--- src/rtl/base_ram_loader.sv ---
`default_nettype none
// ============================================================================
// Module      : base_ram_loader
// Description : Streams bases into a narrow RAM write port. Batches that do
//               not end on a wide-word boundary are padded with zeros; batches
//               longer than the RAM are clipped and the tail is drained.
//               The block holds DONE until the consumer releases the RAM.
// Revision    : 1.0 - initial release
// ============================================================================
module base_ram_loader #(
   parameter int WIDTH     = 8,
   parameter int SIZE      = 256,
   parameter int ADDRWIDTH = 8,
   parameter int RATIO     = 4
) (
   input  logic                 clk,
   input  logic                 reset,
   input  logic                 in_valid,
   output logic                 in_ready,
   input  logic [WIDTH-1:0]     in_data,
   input  logic                 in_last,
   output logic                 we,
   output logic [ADDRWIDTH-1:0] addr,
   output logic [WIDTH-1:0]     di,
   output logic                 done,
   output logic [ADDRWIDTH:0]   len,
   output logic                 overflow,
   // "release" is a reserved word in SystemVerilog, hence release_req
   input  logic                 release_req
);

   typedef enum logic [1:0] {
      S_LOAD  = 2'd0,
      S_DRAIN = 2'd1,
      S_PAD   = 2'd2,
      S_DONE  = 2'd3
   } state_t;

   localparam logic [ADDRWIDTH:0] c_LAST_IDX = (ADDRWIDTH+1)'(SIZE - 1);
   localparam logic [ADDRWIDTH:0] c_SIZE     = (ADDRWIDTH+1)'(SIZE);
   localparam logic [ADDRWIDTH:0] c_MASK     = (ADDRWIDTH+1)'(RATIO - 1);

   state_t               r_state;
   state_t               w_nextState;
   logic [ADDRWIDTH:0]   r_cnt;
   logic [ADDRWIDTH:0]   w_cntInc;
   logic                 w_hs;
   logic                 w_atBoundary;
   logic                 w_wrEn;
   logic [WIDTH-1:0]     w_wrData;
   logic                 w_cntStep;
   logic                 w_setLen;
   logic [ADDRWIDTH:0]   w_lenVal;
   logic                 w_setOvf;
   logic                 w_clrBatch;

   assign in_ready     = ((r_state == S_LOAD) || (r_state == S_DRAIN)) && !reset;
   assign w_hs         = in_valid && in_ready;
   assign w_cntInc     = r_cnt + 1'b1;
   // The count after this write lands on a wide-word boundary
   assign w_atBoundary = ((w_cntInc & c_MASK) == '0);

   // State register
   always_ff @(posedge clk) begin
      if (reset) begin
         r_state <= S_LOAD;
      end else begin
         r_state <= w_nextState;
      end
   end

   // Next-state and per-cycle datapath controls
   always_comb begin
      w_nextState = r_state;
      w_wrEn      = 1'b0;
      w_wrData    = '0;
      w_cntStep   = 1'b0;
      w_setLen    = 1'b0;
      w_lenVal    = '0;
      w_setOvf    = 1'b0;
      w_clrBatch  = 1'b0;
      case (r_state)
         S_LOAD: begin
            if (w_hs) begin
               w_wrEn    = 1'b1;
               w_wrData  = in_data;
               w_cntStep = 1'b1;
               if (in_last) begin
                  w_setLen    = 1'b1;
                  w_lenVal    = w_cntInc;
                  w_nextState = w_atBoundary ? S_DONE : S_PAD;
               end else if (r_cnt == c_LAST_IDX) begin
                  // RAM is now full; the rest of the batch is discarded
                  w_setLen    = 1'b1;
                  w_lenVal    = c_SIZE;
                  w_setOvf    = 1'b1;
                  w_nextState = S_DRAIN;
               end
            end
         end
         S_DRAIN: begin
            if (w_hs && in_last) begin
               w_nextState = S_DONE;
            end
         end
         S_PAD: begin
            // PAD is only entered off-boundary, and SIZE is a multiple of
            // RATIO, so the boundary is always reached before the RAM end
            w_wrEn    = 1'b1;
            w_cntStep = 1'b1;
            if (w_atBoundary) begin
               w_nextState = S_DONE;
            end
         end
         S_DONE: begin
            if (release_req) begin
               w_clrBatch  = 1'b1;
               w_nextState = S_LOAD;
            end
         end
         default: begin
            w_nextState = S_LOAD;
         end
      endcase
   end

   // Registered RAM port, counter and batch status
   always_ff @(posedge clk) begin
      if (reset) begin
         we       <= 1'b0;
         addr     <= '0;
         di       <= '0;
         r_cnt    <= '0;
         len      <= '0;
         overflow <= 1'b0;
         done     <= 1'b0;
      end else begin
         we <= w_wrEn;
         if (w_wrEn) begin
            addr <= r_cnt[ADDRWIDTH-1:0];
            di   <= w_wrData;
         end
         if (w_clrBatch) begin
            r_cnt <= '0;
         end else if (w_cntStep) begin
            r_cnt <= w_cntInc;
         end
         if (w_setLen) begin
            len <= w_lenVal;
         end
         if (w_clrBatch) begin
            overflow <= 1'b0;
         end else if (w_setOvf) begin
            overflow <= 1'b1;
         end
         // done trails entry into DONE by one cycle so it rises after the
         // final write has been presented to the RAM
         done <= (r_state == S_DONE) && (w_nextState == S_DONE);
      end
   end

endmodule
`default_nettype wire
--- config.mk ---
export PLATFORM = asap7
export DESIGN_NAME = base_ram_loader
export DESIGN_NICKNAME = d
export VERILOG_FILES = /design/src/rtl/base_ram_loader.sv
export SDC_FILE = /design/constraint.sdc
export NUM_CORES = 1
export LEC_CHECK = 0
export BUFFER_PORTS_ARGS = -buffer_cell BUFx2_ASAP7_75t_R
export CORE_AREA = 2 2 9.7 9.9
export CORNER = TC
export CTS_CLUSTER_DIAMETER = 5
export DETAILED_ROUTE_END_ITERATION = 6
export DIE_AREA = 0 0 11.7 11.9
export HOLD_SLACK_MARGIN = 2.0
export MAX_ROUTING_LAYER = M5
export PLACE_DENSITY = 0.72
export SYNTH_ARGS = -nofsm -noshare
export SYNTH_HDL_FRONTEND = slang
export SYNTH_SLANG_ARGS = --single-unit
export TNS_END_PERCENT = 100
--- constraint.sdc ---
# times in ps, capacitances in fF
create_clock -name clk -period 290 [get_ports clk]
set_input_delay 14.5 -clock clk [delete_from_list [all_inputs] [get_ports clk]]
set_output_delay 14.5 -clock clk [all_outputs]
set_load 10 [all_outputs]
# Yosys cells after proc, flatten, opt, wreduce, memory -nomap -nowiden
# Cells that the tools add are included.
[classes]
n_eq_ne = 5
n_mux = 25
n_addsub = 1
n_reduce_logical = 9
[op_table]
columns = ["cell", "n"]
rows = [
  ["2-to-1 mux 9 bit", 4],
  ["2-to-1 mux 8 bit", 2],
  ["2-to-1 mux 2 bit", 6],
  ["2-to-1 mux 1 bit", 11],
  ["adder 9 x 1 -> 9 bit, second input constant", 1],
  ["equality test 9 x 8 -> 1 bit, second input constant", 1],
  ["zero test 9 bit", 1],
  ["one-hot mux 2 bit (4 select lines)", 1],
  ["equality test 2 bit, second input constant", 3],
  ["logical AND 1 bit", 4],
  ["equality test 2 x 1 -> 1 bit, second input constant", 1],
  ["zero test 2 bit", 1],
  ["one-hot mux 1 bit (2 select lines)", 1],
  ["OR reduction 2 bit", 1],
  ["zero test 1 bit", 1],
  ["logical OR 1 bit", 1],
]
[word_totals]
elab_cells = 48
out_inout_bits = 29
register_bits = 39
in_bits = 13

# Depth between registers and ports, before layout
# Gate-level depths: netlist (run 1).
[logic_depth]
word_depth = 9
depth_mapped = 7
mapped_depth_nobuf = 4

# Worst setup path after synthesis (run 1)
# Ideal clock, no wire load.
[synth_path]
kind = "register -> register"
startpoint = "register r_cnt[0]"
endpoint = "register len[5]"
stages_incl_launch_ff = 7
arrival_time_ps = 246.5
synth_period_minus_slack_ps = 252.2
setup_slack_ps = 37.8
required_time_ps = 284.3
cell_sequence = "DFFHQNx1 > OR5x1 > BUFx3 > OR3x1 > BUFx6f > OA211x2 > OA21x2"
[synth_between]
elab_chain_len = 5
[synth_rtl]
columns = ["element", "line", "source"]
rows = [
  ["start: declaration", "45", "logic [ADDRWIDTH:0] r_cnt;"],
  ["start signal: assignment", "146", "r_cnt <= w_cntInc;"],
  ["parallel branches: the longest is 5 deep, another holds adder 9 x 1 -> 9 bit", "-", ""],
  ["end signal: assignment", "149", "len <= w_lenVal;"],
  ["end: declaration", "26", "output logic [ADDRWIDTH:0] len,"],
]
# Parallel ways; which one is timed is not known.
# A chain may end at the register's enable or synchronous reset.

# Final worst setup path (run 1)
[layout_path]
startpoint = "register r_state[0]"
endpoint = "register r_cnt[1]"
[layout_between]
elab_chain_len = 6
[layout_rtl]
columns = ["element", "line", "source"]
rows = [
  ["start: declaration", "43", "state_t r_state;"],
  ["start signal: assignment", "68", "r_state <= w_nextState;"],
  ["equality test 2 x 1 -> 1 bit or zero test 2 bit (tied branches)", "57, 82", ""],
  ["logical OR 1 bit", "57", "assign in_ready = ((r_state == S_LOAD) || (r_state == S_DRAIN)) && !reset;"],
  ["logical AND 1 bit", "57", ""],
  ["logical AND 1 bit", "58", "assign w_hs = in_valid && in_ready;"],
  ["2-to-1 mux 1 bit", "84", "if (w_hs) begin"],
  ["one-hot mux 1 bit (2 select lines)", "82", "case (r_state)"],
]
# Several ways; a longest one is shown, not always the timed one.

==> run_results.csv, run 1 <==
group,metric,value,unit
status,status,"completed",
critical_path,cp-startpoint,"r_state[0]",
cts,insertion_delay,53,ps
global_routing,grt_remaining_overflow,0,
power,ir_drop,0.00214,V
place,place_hpwl,434,um
cts,h-tree-depth,2,
job,drv_cap,0,
critical_path,path_max_fanout,27,
drt,viasPerCell,6.37,
cts,root_buffer,"BUFx2",
timing,tightest_slew,85.9,ps
critical_path,arrival,299,ps
timing,layout_setup_ws,30.6,ps
logic_synthesis,synth_nets,241,
floorplan,die_w,11.7,um
critical_path,worstSetupEndpointType,"register",
drt,antenna_left,0,
finish,instances_no_fill,339,
timing,max-slew-margin-rel,73.1,%
timing,hold_viol_final,0,
floorplan,start_util,49.2,%
place,dp.cells,313,
floorplan,pin_count,42,
drt,wl,582,um
logic_synthesis,synth-compound-area-share,29.9,%
global_routing,grt_usage,6.80,%
logic_synthesis,synth_area,28.3,sq um
timing,fmax,3850,MHz
critical_path,cp.required,330,ps
finish,layout-drive-gt1-share,41.3,%
timing,layout_min_cycle_time,259,ps
finish,syn_to_final_growth,19.8,%
timing,rsz0062_at_grt,"no",
global_routing,first_global_vias,1975,
critical_path,critPathKind,"reg2reg",
cts,cts_tree,"done",
logic_synthesis,yosys_warnings,1,
drt,post_drt_wl_per_cell,1.72,um
logic_synthesis,avgSynthCellArea,0.124,sq um
logic_synthesis,synth_xor_area_share,1.13,%
floorplan,die_y,11.9,um
worst_hold_path,min_from,"reset",
timing,final_max_slew_viol_count,0,
logic_synthesis,yosysTopAreaCellShare,40.2,%
cts,path_clk_slew,33,ps
critical_path,crit_family,"flip-flops",
finish,antenna_cells,0,
timing,setup_violations,0,
cts,cts_buffers,5,
drt,drt-initial-drc-count,65,
cts,clockBufferDepth,2,
critical_path,path_cells,"BUFx3, NAND2x1, OA211x2",
worst_hold_path,hold_class,"in2reg",
logic_synthesis,ys_seq_area_share,40.2,%
logic_synthesis,synth_area_leader_cell,"DFFHQNx1",
critical_path,cpMaxStageDelayCell,"DFFHQNx1",
critical_path,reg2reg_from,"r_state[0]",
critical_path,slowest_delay,79,ps
logic_synthesis,synthAdderAreaFrac,0,%
timing,period_share,89.5,%
timing,setup_tns,0,ps
critical_path,start_kind,"register",
critical_path,cp.buffers_inverters,1,
power,leakagePower,30.5,nW
timing,finClkSkew,5.37,ps
floorplan,fp.coreArea,57.6,sq um
floorplan,die_area,139,sq um
drt,drc,0,
global_routing,grt_pass1_wl,942,um
finish,fin_nets,297,
cts,cts_sinks,39,
drt,first_pass_iters,4,
logic_synthesis,synth_cell_types,25,
power,powerDensity,9080,nW/um^2
floorplan,rows,28,
logic_synthesis,synth-simple-area-share,16.7,%
logic_synthesis,ys_ff_latch,39,
global_routing,grt_max_degree,28,
place,gp_congestion,0.597,
logic_synthesis,synth_comb_area_leader,"compound AO/OA/AOI/OAI gates",
logic_synthesis,postSynthCellCount,228,
drt,dr_total_vias,2159,
place,dp_slack,38.5,ps
place,io_buffers,41,
logic_synthesis,synth_top_cells_by_area,"DFFHQNx1, OA211x2, INVx1",
==> cells by family after synthesis <==
logic type | after synthesis
compound gates | 74
xor+xnor | 2
buf+inv | 63
flops | 39
simple gates | 50
==> layout by cell type, fill, tap and decap left out <==
| master | count |
|---|---|
| XNOR2x2 | 2 |
| OR4x1 | 5 |
| AO31x2 | 5 |
| AND4x1 | 9 |
| OA211x2 | 19 |
| AO32x1 | 1 |
| AO221x1 | 1 |
| AND3x1 | 6 |
| NOR3x1 | 1 |
| OA21x2 | 14 |
| OR5x1 | 2 |
| NOR2x1 | 4 |
| AO21x1 | 20 |
| INVx1 | 45 |
| AND4x2 | 1 |
| NAND2x1 | 14 |
| DFFHQNx1 | 39 |
| OAI21x1 | 3 |
| OR3x1 | 5 |
| BUFx2 | 67 |
| BUFx3 | 6 |
| AND2x2 | 2 |
| AOI21x1 | 11 |
| OR2x2 | 1 |
==> path summary, 6_finish.rpt <==
| check | endpoint | slack (ps) | cells after the start |
|---|---|---|---|
| worst max-delay path | r_cnt[1] | 31 | 3 |
| worst min-delay path | di[5] | 6 | 3 |
| worst max register to register | r_cnt[1] | 31 | 3 |
| worst min register to register | di[3] | 66 | 2 |
==> cell type report <==
type	instances	area (sq um)
fillers	317	23.7
multi-input cells	126	13.5
flip-flops and latches	39	11.4
repair buffers	67	4.97
inverters	45	1.97
well taps	56	1.63
clock buffers	6	0.437
==> per-stage QoR <==
step	power [mW]	util (%)	hold slack (ps)	instance area, sq um
3_3_place_gp	0.243	55.6	42.8	32.0
2_1_floorplan	0.231	-	23.2	28.3
6_report	0.308	58.9	5.62	33.9
4_1_cts	0.310	58.6	2.57	33.8
5_1_grt	0.317	58.9	3.17	33.9
3_5_place_dp	0.243	55.6	43.3	32.0
==> Yosys cell counts <==
cell	n
OA21x2	14
OR3x1	5
BUFx2	13
BUFx6f	1
BUFx3	4
OAI21x1	3
NAND2x1	14
OR2x2	1
NOR2x1	4
AND4x2	1
AO31x2	5
AO221x1	1
OA211x2	19
INVx1	45
AO32x1	1
AND3x1	6
NOR3x1	1
XNOR2x2	2
AND2x2	2
OR4x1	5
DFFHQNx1	39
AND4x1	9
AO21x1	20
OR5x1	2
AOI21x1	11
==> per-layer routing <==
layer	track usage, %	wire, um
M3	9.78	260
M6	-	0
M4	2.10	51
M7	-	0
M2	11.6	233
M5	2.01	36
==> registers in the layout, summed over array words and instances, names as in the netlist <==
name      flops
addr          8
len           9
done          1
r_cnt         9
we            1
overflow      1
di            8
r_state       2
==> worst register-to-register path: stages, from the launching register on <==
cell	delay (ps)
DFFHQNx1	79
BUFx3	49
NAND2x1	74
OA211x2	46
==> where the power goes <==
group          total, mW  switching [mW]  internal, mW
Combinational     0.0694          0.0443        0.0250
Clock             0.0679          0.0468        0.0211
Sequential         0.171         0.00392         0.167
==> timing repair <==
item | CTS | global route
resized for setup | 0 | 0
setup buffers | 0 | 0
hold buffers | 18 | 2
hold endpoints to repair | 9 | 2
Note: power is estimated with default switching activity, not from simulation.
==> run 2, diff against run 1 <==
--- a/config.mk
+++ b/config.mk
@@ -14,6 +14,7 @@
 export HOLD_SLACK_MARGIN = 2.0
 export MAX_ROUTING_LAYER = M5
 export PLACE_DENSITY = 0.72
+export REMOVE_ABC_BUFFERS = 1
 export SYNTH_ARGS = -nofsm -noshare
 export SYNTH_HDL_FRONTEND = slang
 export SYNTH_SLANG_ARGS = --single-unit
==> run_results.csv, run 2 (same netlist as run 1, synthesis figures left out) <==
group,metric,value,unit
power,ir_drop,0.00222,V
drt,post_drt_wl_per_cell,1.64,um
drt,wl,575,um
critical_path,path_max_fanout,12,
critical_path,cp.required,342,ps
global_routing,grt_pass1_wl,945,um
finish,antenna_cells,0,
place,gp_congestion,0.571,
cts,cts_buffers,5,
drt,antenna_left,0,
floorplan,rows,28,
place,place_hpwl,417,um
critical_path,cp.buffers_inverters,1,
critical_path,critPathKind,"reg2reg",
cts,cts_tree,"done",
power,powerDensity,9360,nW/um^2
worst_hold_path,min_from,"release_req",
floorplan,die_area,139,sq um
drt,first_pass_iters,3,
critical_path,start_kind,"register",
critical_path,reg2reg_depth,4,
critical_path,slowest_delay,71,ps
critical_path,crit_family,"compound AO/OA/AOI/OAI gates",
finish,syn_to_final_growth,23.2,%
timing,layout_min_cycle_time,253,ps
status,status,"completed",
finish,layout_common_cells,"BUFx2, INVx1, DFFHQNx1, AO21x1, OA211x2",
timing,tightest_slew,85.3,ps
drt,viasPerCell,6.16,
critical_path,path_cells,"INVx1, OR4x1, OA211x2, OA21x2",
global_routing,grt_usage,6.75,%
cts,cts_sinks,39,
cts,insertion_delay,53,ps
global_routing,first_global_vias,2067,
floorplan,die_w,11.7,um
power,leakagePower,31.9,nW
global_routing,grt_remaining_overflow,0,
worst_hold_path,min_to,"done",
worst_hold_path,worstHoldPathCells,5,
floorplan,start_util,49.2,%
floorplan,die_y,11.9,um
timing,finClkSkew,4.53,ps
floorplan,fp.coreArea,57.6,sq um
critical_path,regToRegEndpoint,"len[1]",
finish,final_cell_area,34.9,sq um
job,drv_cap,0,
place,dp.cells,314,
finish,fin_util,60.6,%
drt,dr_total_vias,2161,
timing,setup_tns,0,ps
timing,final_max_slew_viol_count,0,
place,placed_cell_area,32.1,sq um
cts,clockBufferDepth,2,
worst_hold_path,hold_class,"in2reg",
timing,fmax,3950,MHz
floorplan,pin_count,42,
critical_path,arrival,306,ps
cts,h-tree-depth,2,
timing,setup_violations,0,
cts,path_clk_slew,35,ps
critical_path,r2r_setup_slack,37,ps
drt,drt-initial-drc-count,53,
timing,hold_viol_final,0,
finish,instances_no_fill,351,
critical_path,cpMaxStageDelayCell,"DFFHQNx1",
finish,layout-drive-gt1-share,43.7,%
timing,period_share,87.4,%
finish,fin_nets,307,
place,io_buffers,41,
critical_path,worstSetupEndpointType,"register",
timing,max-slew-margin-rel,73.3,%
cts,root_buffer,"BUFx2",
finish,top_regs,"len x9, r_cnt x9",
critical_path,reg2reg_from,"r_state[1]",
global_routing,grt_max_degree,23,
finish,layout_commonest_cell,"BUFx2",
drt,drc,0,
timing,rsz0062_at_grt,"no",
run 2: cell types whose count changed in the layout (fill, tap and decap cells not counted):
cell and delta:
BUFx2 +9, BUFx4f +2, BUFx3 +1
run 2: per-layer routing:
metal / GRT usage, % / vias up / wire, um
M1: - / 902 / -
M2: 10.8 / 1120 / 223
M3: 9.62 / 113 / 257
M4: 2.96 / 26 / 65
M5: 2.07 / 0 / 28
M6: - / 0 / 0
M7: - / - / 0
run 2: repair_timing:
| action | 4_1_cts | 5_1_grt |
|---|---|---|
| endpoints found under the setup margin | 0 | 0 |
| setup buffers | 0 | 0 |
| resized for setup | 0 | 0 |
| hold endpoints to repair | 11 | 1 |
| hold buffers | 28 | 1 |
run 2: stage by stage:
stage	setup WS (ps)	hold slack (ps)	total power, mW
after detailed placement	43.0	43.0	0.243
after CTS	36.9	2.02	0.327
after global routing	30.1	10.0	0.336
final	36.6	11.4	0.326
after global placement	45.0	42.6	0.243
after floorplan	-24.8	9.21	0.225
run 2: cell type report:
type	instances	area, sq um
fill	310	22.7
tap	56	1.63
inverter	45	1.97
sequential	39	11.4
timing repair buffer	77	5.72
multi-input combinational	126	13.5
clock buffer	8	0.671
run 2: worst max-delay path by stage:
stage | startpoint | endpoint | cells after the start
finish | r_state[1] | len[1] | 4
CTS | r_state[1] | len[3] | 4
floorplan | r_state[0] | len[1] | 3
detailed placement | r_state[1] | len[1] | 4
global placement | r_cnt[0] | len[3] | 4
global route | r_state[1] | len[4] | 4
run 2: tightest hold or removal path: stages:
cell,delay (ps)
BUFx2,13
BUFx2,18
BUFx2,17
OR4x1,15
INVx1,7
run 2: where the power goes:
| part | total (mW) | leakage [nW] | switching [mW] | internal (mW) |
|---|---|---|---|---|
| clock network | 0.0847 | 0.682 | 0.0512 | 0.0334 |
| logic | 0.0714 | 22.6 | 0.0448 | 0.0265 |
| registers | 0.170 | 8.64 | 0.00374 | 0.167 |
| total | 0.326 | 31.9 | 0.0998 | 0.226 |
